--- config.mk ---
export PLATFORM = asap7
export DESIGN_NAME = servo_pwm_bank_flat
export DESIGN_NICKNAME = d
export VERILOG_FILES = /design/src/rtl/servo_pwm_bank_if.sv /design/src/rtl/servo_pwm_bank.sv /design/src/flat_wrapper.sv
export SDC_FILE = /design/constraint.sdc
export NUM_CORES = 1
export LEC_CHECK = 0
export CAP_MARGIN = 30
export CELL_PAD_IN_SITES_DETAIL_PLACEMENT = 2
export CELL_PAD_IN_SITES_GLOBAL_PLACEMENT = 2
export CORE_ASPECT_RATIO = 1.2
export CORE_MARGIN = 1.5
export CORE_UTILIZATION = 30
export CORNER = WC
export DETAILED_ROUTE_END_ITERATION = 10
export DONT_BUFFER_PORTS = 1
export PLACE_DENSITY = 0.65
export SYNTH_ARGS = -nofsm -noshare
export SYNTH_HDL_FRONTEND = slang
export SYNTH_SLANG_ARGS = --single-unit
--- constraint.sdc ---
# times in ps, capacitances in fF
create_clock -name clk -period 580 [get_ports clk]
set_clock_uncertainty 15 [all_clocks]
set_input_delay 29 -clock clk [delete_from_list [all_inputs] [get_ports clk]]
set_output_delay 29 -clock clk [all_outputs]
set_load 0.5 [all_outputs]
--- src/rtl/servo_pwm_bank_if.sv ---
// Write port, enable requests and PWM status outputs of servo_pwm_bank.
interface servo_pwm_bank_if #(
  parameter int unsigned N_CH = 4,
  parameter int unsigned CW   = 11,
  parameter int unsigned CHW  = (N_CH > 1) ? $clog2(N_CH) : 1
);
  logic            wr_en;
  logic [CHW-1:0]  wr_ch;
  logic [CW-1:0]   wr_data;
  logic [N_CH-1:0] ch_en;
  logic [N_CH-1:0] sig;
  logic [N_CH-1:0] pending;
  logic            frame_start;

  modport master (
    output wr_en, wr_ch, wr_data, ch_en,
    input  sig, pending, frame_start
  );

  modport slave (
    input  wr_en, wr_ch, wr_data, ch_en,
    output sig, pending, frame_start
  );
endinterface

--- src/rtl/servo_pwm_bank.sv ---
// Bank of servo PWM channels sharing one frame counter; pulse widths and
// enables are double-buffered and committed only at the frame wrap.
module servo_pwm_bank #(
  parameter int unsigned N_CH   = 4,
  parameter int unsigned CW     = 11,
  parameter int unsigned DIV    = 500,
  parameter int unsigned FRAME  = 2000,
  parameter int unsigned PW_MIN = 50,
  parameter int unsigned PW_MAX = 250,
  parameter int unsigned CHW    = (N_CH > 1) ? $clog2(N_CH) : 1
) (
  input  logic clk,
  input  logic rst_n,
  servo_pwm_bank_if.slave bus
);

  localparam int unsigned PSW = $clog2(DIV);

  logic [PSW-1:0]  r_presc;
  logic [CW-1:0]   r_frame;
  logic [CW-1:0]   r_shadow [N_CH];
  logic [CW-1:0]   r_active [N_CH];
  logic [N_CH-1:0] r_en_act;
  logic [N_CH-1:0] r_pending;
  logic [N_CH-1:0] r_sig;
  logic            r_frame_start;

  logic            w_tick;
  logic            w_commit;
  logic            w_wr_ok;
  logic [CW-1:0]   w_clamped;

  assign w_tick   = (r_presc == PSW'(DIV - 1));
  assign w_commit = w_tick && (r_frame == CW'(FRAME - 1));
  assign w_wr_ok  = bus.wr_en && (32'(bus.wr_ch) < N_CH);

  // Clamp requested width: zero keeps the channel off, otherwise bound to PW_MIN..PW_MAX
  always_comb begin
    w_clamped = bus.wr_data;
    if (bus.wr_data == '0) begin
      w_clamped = '0;
    end else if (bus.wr_data < CW'(PW_MIN)) begin
      w_clamped = CW'(PW_MIN);
    end else if (bus.wr_data > CW'(PW_MAX)) begin
      w_clamped = CW'(PW_MAX);
    end
  end

  // Prescaler: 0..DIV-1, tick on the terminal count
  always_ff @(posedge clk or negedge rst_n) begin
    if (!rst_n) begin
      r_presc <= '0;
    end else if (w_tick) begin
      r_presc <= '0;
    end else begin
      r_presc <= r_presc + PSW'(1);
    end
  end

  // Shared frame counter advancing once per tick, wrapping at FRAME-1
  always_ff @(posedge clk or negedge rst_n) begin
    if (!rst_n) begin
      r_frame <= '0;
    end else if (w_tick) begin
      if (r_frame == CW'(FRAME - 1)) begin
        r_frame <= '0;
      end else begin
        r_frame <= r_frame + CW'(1);
      end
    end
  end

  // Frame-start strobe in the cycle following the commit
  always_ff @(posedge clk or negedge rst_n) begin
    if (!rst_n) begin
      r_frame_start <= 1'b0;
    end else begin
      r_frame_start <= w_commit;
    end
  end

  // Shadow/active double buffer; a write on the commit cycle lands in shadow
  // after active has taken the previous shadow value, so it stays pending
  always_ff @(posedge clk or negedge rst_n) begin
    if (!rst_n) begin
      for (int unsigned i = 0; i < N_CH; i++) begin
        r_shadow[i] <= '0;
        r_active[i] <= '0;
      end
      r_en_act  <= '0;
      r_pending <= '0;
    end else begin
      for (int unsigned i = 0; i < N_CH; i++) begin
        if (w_commit) begin
          r_active[i]  <= r_shadow[i];
          r_en_act[i]  <= bus.ch_en[i];
          r_pending[i] <= 1'b0;
        end
        if (w_wr_ok && (bus.wr_ch == CHW'(i))) begin
          r_shadow[i]  <= w_clamped;
          r_pending[i] <= 1'b1;
        end
      end
    end
  end

  // Registered PWM compare against the shared frame counter
  always_ff @(posedge clk or negedge rst_n) begin
    if (!rst_n) begin
      r_sig <= '0;
    end else begin
      for (int unsigned i = 0; i < N_CH; i++) begin
        r_sig[i] <= r_en_act[i] && (r_frame < r_active[i]);
      end
    end
  end

  assign bus.sig         = r_sig;
  assign bus.pending     = r_pending;
  assign bus.frame_start = r_frame_start;

endmodule

--- src/flat_wrapper.sv ---
// flat-port wrapper written by rule: the top's interface ports become plain ports
module servo_pwm_bank_flat 
#(
  parameter int unsigned N_CH   = 4,
  parameter int unsigned CW     = 11,
  parameter int unsigned DIV    = 500,
  parameter int unsigned FRAME  = 2000,
  parameter int unsigned PW_MIN = 50,
  parameter int unsigned PW_MAX = 250,
  parameter int unsigned CHW    = (N_CH > 1) ? $clog2(N_CH) : 1
)
  (clk, rst_n, bus_wr_en, bus_wr_ch, bus_wr_data, bus_ch_en, bus_sig, bus_pending, bus_frame_start);
  servo_pwm_bank_if #(.N_CH(N_CH), .CW(CW), .CHW(CHW)) bus_i ();
  input  logic clk;
  input  logic rst_n;
  input wire logic [$bits(bus_i.wr_en)-1:0] bus_wr_en;
  input wire logic [$bits(bus_i.wr_ch)-1:0] bus_wr_ch;
  input wire logic [$bits(bus_i.wr_data)-1:0] bus_wr_data;
  input wire logic [$bits(bus_i.ch_en)-1:0] bus_ch_en;
  output wire logic [$bits(bus_i.sig)-1:0] bus_sig;
  output wire logic [$bits(bus_i.pending)-1:0] bus_pending;
  output wire logic [$bits(bus_i.frame_start)-1:0] bus_frame_start;
  assign bus_i.wr_en = bus_wr_en;
  assign bus_i.wr_ch = bus_wr_ch;
  assign bus_i.wr_data = bus_wr_data;
  assign bus_i.ch_en = bus_ch_en;
  assign bus_sig = bus_i.sig;
  assign bus_pending = bus_i.pending;
  assign bus_frame_start = bus_i.frame_start;
  servo_pwm_bank #(.N_CH(N_CH), .CW(CW), .DIV(DIV), .FRAME(FRAME), .PW_MIN(PW_MIN), .PW_MAX(PW_MAX), .CHW(CHW)) u_core (.clk(clk), .rst_n(rst_n), .bus(bus_i));
endmodule
==> run_results.csv, run 1 <==
group,metric,value,unit
status,status,"completed",
min_path,hp-class,"in -> reg",
synth,ys_seq_area_frac,0.520,
clocking,cts_root_buffer,"BUFx4",
setup_path,end_kind,"flop",
timing,rsz0062_at_grt,"no",
synth,async_flop_share,1.00,
timing,hold_viol,0,
setup_path,critPathRequiredTime,659,ps
final_layout,stdcell_count,721,
clocking,clk_latency,97,ps
setup_path,worstPathArrival,646,ps
routing,drc,0,
setup_path,path_max_fanout,23,
setup_path,worst-r2r-cell-count,6,
timing,drv_slew,0,
placed_design,dp.cells,651,
routing,detail-route-antenna-nets,0,
min_path,whs_path_depth,5,
setup_path,cpPeakStageDelay,117,ps
synth,yosys.area.top_type_share,0.520,
setup_path,crit_path_frequent_cell,"OR5x1",
setup_path,crit_type,"reg -> reg",
routing,wl_m4,62,um
final_layout,antenna_cells,0,
setup_path,cp_num_buf_inv,0,
routing,m3_length,793,um
floorplan,die_w,17.0,um
floorplan,core,230,um2
final_layout,final_nets,614,
routing,via_per_inst,6.26,
final_layout,layout_common_cells,"DFFASRHQNx1 (97), TIEHIx1 (97), BUFx2 (58), INVx1 (47), NAND2x1 (40)",
placed_design,placed_cell_area,77.3,um2
routing,drt-pass1-iter-count,4,
synth,ys.flop_type,"DFFASRHQNx1",
synth,synth_cells,446,
timing,finalSetupTns,0,ps
synth,synth_area,70.7,um2
timing,min_period,567,ps
clocking,cts_htree_levels,3,
final_layout,fin_util,0.363,
final_layout,drive_above_1_share,0.280,
grt,grt_max_degree,98,
synth,synthTopCellsByArea,"DFFASRHQNx1 (52%), NAND2x1 (5.0%), OA21x2 (4.2%)",
pwr,leakagePower,857,nW
routing,vias,4512,
setup_path,crit_slowest_cell,"DFFASRHQNx1",
final_layout,fin_area,83.5,um2
routing,finalWirelength,1490,um
floorplan,fp-row-count,61,
timing,setup_violations,0,
timing,timing.fmax,1760,MHz
grt,grt_pass1_wl,2370,um
final_layout,syn_to_final_growth,18.2,%
setup_path,cp_cell_sequence,"NAND2x1 -> OR5x1 -> OR5x1 -> OR3x2 -> OA211x2 -> AO21x2",
placed_design,gp_congestion,0.554,
job,maxCapViolations,0,
setup_path,crit_cells,6,
synth,synth_area_leader_cell,"DFFASRHQNx1",
grt,grt-ovfl-total,0,
floorplan,die-area,337,um2
placed_design,dp.final_hpwl,1050,um
floorplan,boundaryPins,29,
setup_path,critPathTopFamily,"simple AND/OR/NAND/NOR gates",
placed_design,io_buffers,0,
synth,ys_warn_count,1,
clocking,cts_buffers,9,
clocking,postCtsSetupBuffers,0,
clocking,clock_sinks,97,
grt,grt_pass1_vias,4514,
setup_path,startpoint_type,"flop",
timing,fin_crit_sh,0.978,
synth,syn_avg_cell_area,0.158,um2
timing,hold-worst-slack,7.88,ps
clocking,clkTransAtPathRegs,44,ps
routing,drt-wirelength-per-cell,2.07,um
routing,dr.first_iter.drc_count,98,
floorplan,dieHeight,19.8,um
floorplan,start_util,0.307,
synth,ys_ff_latch,97,
clocking,cts_buffer_depth,2,
routing,drt-m2-wl,598,um
pwr,ir_drop,1.22,mV
pwr,power_density,2790,nW/um2
timing,worst_pin_slew,246,ps
clocking,cts_tree,"built",
synth,synth_cell_types,41,
timing,relSlewSlack,0.231,
grt,grt_util_all_layers,0.0554,
==> stage by stage <==
stage | worst slack, ps | power, mW
3_5_place_dp | 15.4 | 0.133
5_1_grt | 0.923 | 0.242
3_3_place_gp | 25.1 | 0.133
6_report | 12.5 | 0.233
4_1_cts | 12.1 | 0.235
2_1_floorplan | 93.8 | 0.131
==> flip-flops by register name, summed over array words and instances, names as in the netlist <==
signal	cells
u_core.r_presc	9
u_core.r_frame	11
u_core.bus.frame_start	1
u_core.r_active	32
u_core.r_shadow	32
u_core.r_en_act	4
u_core.bus.pending	4
u_core.bus.sig	4
==> power by group <==
group / internal, mW / switching, mW / total (mW)
logic: 0.0103 / 0.0138 / 0.0247
registers: 0.108 / 0.00550 / 0.114
clock network: 0.0403 / 0.0541 / 0.0944
==> routing by layer <==
layer	track usage	vias to the layer above	share of wire
M1	-	1725	-
M2	0.119	2640	0.40
M3	0.119	118	0.53
M4	0.0133	29	0.042
M5	0.0175	0	0.024
M6	0	0	0
M7	0	-	0
==> kinds of logic after synthesis <==
family,share of synthesized area
AND/OR/NAND/NOR,0.186
AO/OA/AOI/OAI,0.203
flip-flops,0.520
buffers and inverters,0.0539
XOR/XNOR,0.0340
adder cells (fa/ha/maj),0.00186
other,0.000619
==> cells in the mapped netlist, types with 4 or more instances <==
master        n
AO21x1       25
OR2x2         7
BUFx2        16
OR3x1        16
NAND2x1      40
AND3x1       16
OAI22x1      17
XOR2x2        6
AOI21x1      16
OA21x2       29
NOR2x1       24
OAI21x1       6
DFFASRHQNx1  97
INVx1        47
XNOR2x2       9
OA211x2       7
AND2x2       19
OR4x1         4
OR5x1         7
==> final timing paths <==
check / start / to / slack (ps)
setup / recovery: u_core.r_presc[3]$_DFF_PN0_ / u_core.r_frame[7]$_DFFE_PN0P_ / 13
hold / removal: bus_wr_data[1] / u_core.r_shadow[23]$_DFFE_PN0P_ / 8
setup reg to reg: u_core.r_presc[3]$_DFF_PN0_ / u_core.r_frame[7]$_DFFE_PN0P_ / 13
hold reg to reg: u_core.r_shadow[3]$_DFFE_PN0P_ / u_core.r_active[3]$_DFFE_PN0P_ / 67
max in group asynchronous: rst_n / u_core.r_active[16]$_DFFE_PN0P_ / 430
min in group asynchronous: rst_n / u_core.r_en_act[1]$_DFFE_PN0P_ / 25
==> area by class of cell <==
| type | count | area, um2 |
|---|---|---|
| fill | 1315 | 147 |
| multi-input combinational | 280 | 30.0 |
| clock inverter | 4 | 0.612 |
| clock buffer | 12 | 1.47 |
| sequential | 97 | 36.8 |
| tie | 97 | 4.24 |
| tap | 122 | 3.56 |
| timing repair buffer | 62 | 4.78 |
| inverter | 47 | 2.06 |
==> worst reg2reg max path: stages, from the launching register on <==
cell	delay [ps]
DFFASRHQNx1	117
NAND2x1	22
OR5x1	90
OR5x1	84
OR3x2	108
OA211x2	88
AO21x2	39
==> what timing repair did <==
| item | CTS | global route |
|---|---|---|
| hold endpoints to repair | 137 | 2 |
| setup endpoints to repair | 0 | 0 |
| hold buffers | 52 | 2 |
No activity file was read; power rests on OpenSTA's default activity.
==> run 2: changes to the inputs <==
GPL_TIMING_DRIVEN = 0   (was not set)
clock period = 610 ps   (was 580 ps; I/O delays follow)
==> run 2 against run 1 <==
  * Design area increased by 0.65%
  * Core utilization increased by 0.23 points
  * Sequential share of layout area decreased by 0.28 points
  * Register-to-register slack improved by 67 ps
  * Cell count increased by 1.4%
  * Global-route usage increased by 0.38 points
  * Maximum frequency increased by 6.9%
  * Die area unchanged
  * Non-clock buffer count increased by 11
  * Worst setup slack improved by 67 ps
  * Critical path depth increased by 1
  * Count of clock-buffer cells in the layout unchanged
  * Critical path type unchanged
  * Highest routed layer unchanged
==> run_results.csv, run 2 (synthesis gave the netlist of run 1 again) <==
group,metric,value,unit
timing,rsz0062_at_grt,"no",
clocking,cts_root_buffer,"BUFx4",
clocking,cts_tree,"built",
timing,timing.fmax,1880,MHz
timing,finalSetupTns,0,ps
setup_path,crit_slowest_cell,"DFFASRHQNx1",
clocking,clk_latency,98,ps
routing,dr.first_iter.drc_count,79,
placed_design,gp_congestion,0.536,
final_layout,multi_input_comb_area,30.0,um2
setup_path,end_kind,"flop",
floorplan,dieHeight,19.8,um
setup_path,worst-r2r-cell-count,7,
timing,relSlewSlack,0.379,
setup_path,crit_path_frequent_cell,"OR5x1",
clocking,clock_sinks,97,
floorplan,core,230,um2
setup_path,worstPathArrival,584,ps
pwr,power.internal,146,uW
timing,drv_slew,0,
floorplan,start_util,0.307,
job,maxCapViolations,0,
setup_path,ff2ff_setup_slack,79,ps
pwr,p_switching,68.3,uW
timing,worst_pin_slew,199,ps
pwr,pwr-share-comb,0.108,
floorplan,die_w,17.0,um
final_layout,drive_above_1_share,0.292,
clocking,postCtsSetupBuffers,0,
grt,grt_max_degree,98,
routing,drt-wirelength-per-cell,2.15,um
pwr,clkPwrFrac,0.389,
setup_path,critPathTopFamily,"simple AND/OR/NAND/NOR gates",
setup_path,startpoint_type,"flop",
routing,drt-pass1-iter-count,3,
floorplan,die-area,337,um2
timing,hold-worst-slack,4.77,ps
min_path,worstHoldStart,"bus_wr_data[0]",
pwr,p_seq_frac,0.503,
min_path,whs_path_depth,4,
timing,fin_crit_sh,0.870,
floorplan,fp-row-count,61,
routing,m3_length,853,um
clocking,cts_buffer_depth,2,
routing,via_per_inst,6.26,
status,status,"completed",
setup_path,crit_type,"reg -> reg",
setup_path,path_max_fanout,10,
grt,grt_util_all_layers,0.0592,
timing,hold_viol,0,
routing,vias,4575,
grt,grt-ovfl-total,0,
pwr,leakagePower,883,nW
min_path,min_to,"u_core.r_shadow[11]$_DFFE_PN0P_",
routing,finalWirelength,1570,um
grt,grt_pass1_wl,2490,um
floorplan,boundaryPins,29,
routing,detail-route-antenna-nets,0,
routing,wl_m4,65,um
final_layout,reg_top3,"u_core.r_active (32), u_core.r_shadow (32), u_core.r_frame (11)",
grt,grt_pass1_vias,4572,
placed_design,dp.final_hpwl,1120,um
final_layout,layout_common_cells,"DFFASRHQNx1 (97), TIEHIx1 (97), BUFx2 (67), INVx1 (47), NAND2x1 (40)",
setup_path,cp_num_buf_inv,1,
routing,drc,0,
pwr,ir_drop,0.900,mV
setup_path,r2r-start,"u_core.r_presc[3]$_DFF_PN0_",
final_layout,fillers,1321,
final_layout,antenna_cells,0,
timing,min_period,531,ps
final_layout,final_nets,625,
final_layout,syn_to_final_growth,19.0,%
clocking,cts_buffers,9,
setup_path,cpPeakStageDelay,117,ps
clocking,clkTransAtPathRegs,45,ps
setup_path,cp_cell_sequence,"NAND2x1 -> OR5x1 -> OR5x1 -> OR3x2 -> BUFx6f -> AND2x2 -> AOI21x1",
timing,setup_violations,0,
final_layout,ff_latch_area,36.8,um2
setup_path,critPathRequiredTime,663,ps
clocking,cts_hold_buffers,52,
setup_path,worst_r2r_endpoint,"u_core.r_active[3]$_DFFE_PN0P_",
placed_design,io_buffers,0,
min_path,hp-class,"in -> reg",
routing,drt-m2-wl,617,um
pwr,power_density,2560,nW/um2
clocking,cts_htree_levels,3,
pwr,switching_share,0.317,
==> run 2: cell count changes in the layout (fill, tap and decap cells not counted), sizes merged <==
cell and delta:
CKINVDC -1, BUF +11
==> run 2: power by group through the flow <==
stage	Clock, mW	Sequential (mW)	Combinational (mW)
after global routing	0.0903	0.109	0.0248
final	0.0839	0.108	0.0232
after detailed placement	0	0.112	0.0151
after global placement	0	0.112	0.0149
after CTS	0.0861	0.108	0.0230
after floorplan	0	0.110	0.0141
==> run 2: cell type report <==
cell class,instances,area share
buffer,21,0.0208
clock buffer,12,0.0163
clock inverter,3,0.00347
inverter,47,0.0245
multi-input combinational,280,0.357
sequential,97,0.437
tap,122,0.0423
tie,97,0.0505
timing repair buffer,52,0.0475
==> run 2: metal layers <==
metal  track usage  part of all wire  vias up
M1               -                 -     1746
M2           0.126              0.39     2674
M3           0.130              0.54      130
M4          0.0143             0.041       25
M5          0.0178             0.022        0
M6               0                 0        0
M7               0                 0        -
==> run 2: how the worst max path moves through the flow <==
| stage | start | endpoint | slack (ps) | cells past startpoint |
|---|---|---|---|---|
| after floorplan | u_core.r_presc[3]$_DFF_PN0_ | u_core.r_active[3]$_DFFE_PN0P_ | 124 | 7 |
| after global placement | u_core.r_presc[3]$_DFF_PN0_ | u_core.r_active[3]$_DFFE_PN0P_ | 90 | 7 |
| after detailed placement | u_core.r_presc[3]$_DFF_PN0_ | u_core.r_active[3]$_DFFE_PN0P_ | 89 | 7 |
| after CTS | u_core.r_presc[3]$_DFF_PN0_ | u_core.r_active[3]$_DFFE_PN0P_ | 82 | 7 |
| after global routing | u_core.r_presc[3]$_DFF_PN0_ | u_core.r_active[3]$_DFFE_PN0P_ | 66 | 7 |
| final | u_core.r_presc[3]$_DFF_PN0_ | u_core.r_active[3]$_DFFE_PN0P_ | 79 | 7 |
==> run 2: tightest hold or removal path: stages <==
cell    delay (ps)
BUFx2           24
AND4x1          24
BUFx2           35
AO21x1          34
==> run 2: per-stage QoR <==
| stage | power, mW | setup WS, ps | cells | util | instance area (um2) |
|---|---|---|---|---|---|
| floorplan | 0.125 | 124 | 542 | - | 74.9 |
| global placement | 0.126 | 89.8 | 664 | 0.340 | 78.4 |
| detailed placement | 0.127 | 89.1 | 664 | 0.340 | 78.4 |
| CTS | 0.218 | 82.0 | 731 | 0.365 | 84.1 |
| global route | 0.224 | 66.3 | 731 | 0.365 | 84.1 |
| finish | 0.215 | 79.1 | 731 | 0.365 | 84.1 |
==> run 3: changes to the inputs <==
--- a/config.mk
+++ b/config.mk
@@ -14,2 +14,3 @@
 export CORNER = WC
+export CTS_BUF_LIST = BUFx16f_ASAP7_75t_R
 export DETAILED_ROUTE_END_ITERATION = 10
==> constraint.sdc (replaced) <==
# times in ps, capacitances in fF
create_clock -name clk -period 610 [get_ports clk]
set_clock_uncertainty 15 [all_clocks]
set_input_delay 61 -clock clk [delete_from_list [all_inputs] [get_ports clk]]
set_output_delay 61 -clock clk [all_outputs]
set_load 0.5 [all_outputs]
==> run 3 against run 2 <==
  * Global-route usage decreased by 0.34 points
  * Die area stayed put
  * Maximum frequency up 1.0%
  * Hold slack lost 1.1 ps
  * Worst setup slack better by 5.4 ps
  * First-iteration DRC count is 10% lower
  * Critical path type unchanged
  * Register-to-register slack improved by 5 ps
  * Sequential cell count unchanged
  * Power increased by 25%
  * Non-clock buffer count is 47 lower
  * Critical path depth did not move
  * Combinational power down 20%
==> run_results.csv, run 3 (synthesis gave the netlist of run 1 again) <==
group,metric,value,unit
setup_path,end_kind,"flop",
grt,grt_util_all_layers,0.0558,
routing,detail-route-antenna-nets,0,
timing,drv_slew,0,
final_layout,fin_util,0.357,
setup_path,worst_r2r_endpoint,"u_core.r_active[3]$_DFFE_PN0P_",
floorplan,boundaryPins,29,
clocking,clkTransAtPathRegs,18,ps
final_layout,antenna_cells,0,
final_layout,fillers,1271,
setup_path,crit_path_frequent_cell,"OR5x1",
timing,min_period,526,ps
setup_path,crit_type,"reg -> reg",
final_layout,stdcell_count,684,
placed_design,dp.cells,664,
timing,hold_viol,0,
timing,fin_crit_sh,0.861,
clocking,postCtsSetupBuffers,0,
placed_design,gp_congestion,0.536,
timing,worst_pin_slew,235,ps
routing,finalWirelength,1490,um
timing,timing.fmax,1900,MHz
timing,relSlewSlack,0.264,
routing,dr.first_iter.drc_count,71,
clocking,cts_buffers,9,
clocking,cts_hold_buffers,5,
setup_path,crit_slowest_cell,"DFFASRHQNx1",
routing,drt-pass1-iter-count,2,
placed_design,io_buffers,0,
timing,hold-worst-slack,3.70,ps
setup_path,path_max_fanout,10,
pwr,ir_drop,1.45,mV
placed_design,dp_slack,89.1,ps
clocking,cts_htree_levels,3,
setup_path,worstPathArrival,543,ps
routing,drt-wirelength-per-cell,2.17,um
pwr,p_switching,75.6,uW
pwr,leakagePower,865,nW
setup_path,cpPeakStageDelay,108,ps
setup_path,cp_cell_sequence,"NAND2x1 -> OR5x1 -> OR5x1 -> OR3x2 -> BUFx6f -> AND2x2 -> AOI21x1",
final_layout,ff_latch_area,36.8,um2
setup_path,r2r-start,"u_core.r_presc[3]$_DFF_PN0_",
clocking,cts_tree,"built",
grt,grt_max_degree,98,
clocking,cts_root_buffer,"BUFx16f",
placed_design,dp.final_hpwl,1120,um
setup_path,ff2ff_setup_slack,84,ps
clocking,cts_buffer_depth,2,
setup_path,critPathRequiredTime,628,ps
final_layout,syn_to_final_growth,16.4,%
pwr,power_density,3280,nW/um2
floorplan,start_util,0.307,
final_layout,layout_common_cells,"DFFASRHQNx1 (97), TIEHIx1 (97), INVx1 (48), NAND2x1 (40), OA21x2 (29)",
min_path,hp-class,"in -> async",
timing,finalSetupTns,0,ps
pwr,pwr-share-comb,0.069,
setup_path,worst-r2r-cell-count,7,
timing,layout_setup_ws,84.5,ps
setup_path,critPathTopFamily,"simple AND/OR/NAND/NOR gates",
floorplan,die_w,17.0,um
routing,vias,4358,
pwr,switching_share,0.281,
grt,grt-ovfl-total,0,
pwr,clkPwrFrac,0.523,
job,maxCapViolations,0,
clocking,clk_latency,69,ps
timing,setup_violations,0,
floorplan,dieHeight,19.8,um
routing,via_per_inst,6.37,
status,status,"completed",
floorplan,die-area,337,um2
setup_path,startpoint_type,"flop",
final_layout,multi_input_comb_area,30.0,um2
floorplan,core,230,um2
setup_path,cp_num_buf_inv,1,
final_layout,drive_above_1_share,0.231,
floorplan,fp-row-count,61,
routing,drc,0,
grt,grt_pass1_vias,4318,
timing,rsz0062_at_grt,"no",
final_layout,final_nets,578,
pwr,power.internal,193,uW
pwr,p_seq_frac,0.407,
clocking,clock_sinks,97,
grt,grt_pass1_wl,2340,um
final_layout,reg_top3,"u_core.r_active (32), u_core.r_shadow (32), u_core.r_frame (11)",
run 3: routing by layer:
metal,share of wire,GRT usage,vias up,wire length [um]
M3,0.53,0.119,103,792
M7,0,0,-,0
M5,0.024,0.0183,0,35
M2,0.40,0.119,2583,593
M1,-,-,1652,-
M4,0.043,0.0150,20,64
M6,0,0,0,0
run 3: how the worst max path moves through the flow:
stage	startpoint	endpoint	slack [ps]	cells past startpoint
2_1_floorplan	u_core.r_presc[3]$_DFF_PN0_	u_core.r_active[3]$_DFFE_PN0P_	124	7
4_1_cts	u_core.r_presc[3]$_DFF_PN0_	u_core.r_active[3]$_DFFE_PN0P_	87	7
3_5_place_dp	u_core.r_presc[3]$_DFF_PN0_	u_core.r_active[3]$_DFFE_PN0P_	89	7
3_3_place_gp	u_core.r_presc[3]$_DFF_PN0_	u_core.r_active[3]$_DFFE_PN0P_	90	7
6_report	u_core.r_presc[3]$_DFF_PN0_	u_core.r_active[3]$_DFFE_PN0P_	84	7
5_1_grt	u_core.r_presc[3]$_DFF_PN0_	u_core.r_active[3]$_DFFE_PN0P_	70	7
run 3: power groups by stage:
stage | combinational [mW] | clock [mW] | sequential [mW]
after global routing | 0.0200 | 0.148 | 0.110
final | 0.0186 | 0.141 | 0.110
after detailed placement | 0.0151 | 0 | 0.112
after floorplan | 0.0141 | 0 | 0.110
after global placement | 0.0149 | 0 | 0.112
after CTS | 0.0186 | 0.143 | 0.110
run 3: cell type report:
cell class,count,share of cell area
Tap cell,122,0.0433
Buffer,21,0.0213
Multi-Input combinational cell,280,0.365
Clock inverter,6,0.00550
Clock buffer,9,0.0351
Sequential cell,97,0.447
Inverter,47,0.0250
Timing Repair Buffer,5,0.00567
Tie cell,97,0.0516
run 3: metrics by stage:
| step | instance area [um2] | power, mW |
|---|---|---|
| 2_1_floorplan | 74.9 | 0.125 |
| 3_3_place_gp | 78.4 | 0.126 |
| 3_5_place_dp | 78.4 | 0.127 |
| 4_1_cts | 82.2 | 0.272 |
| 5_1_grt | 82.2 | 0.278 |
| 6_report | 82.2 | 0.269 |
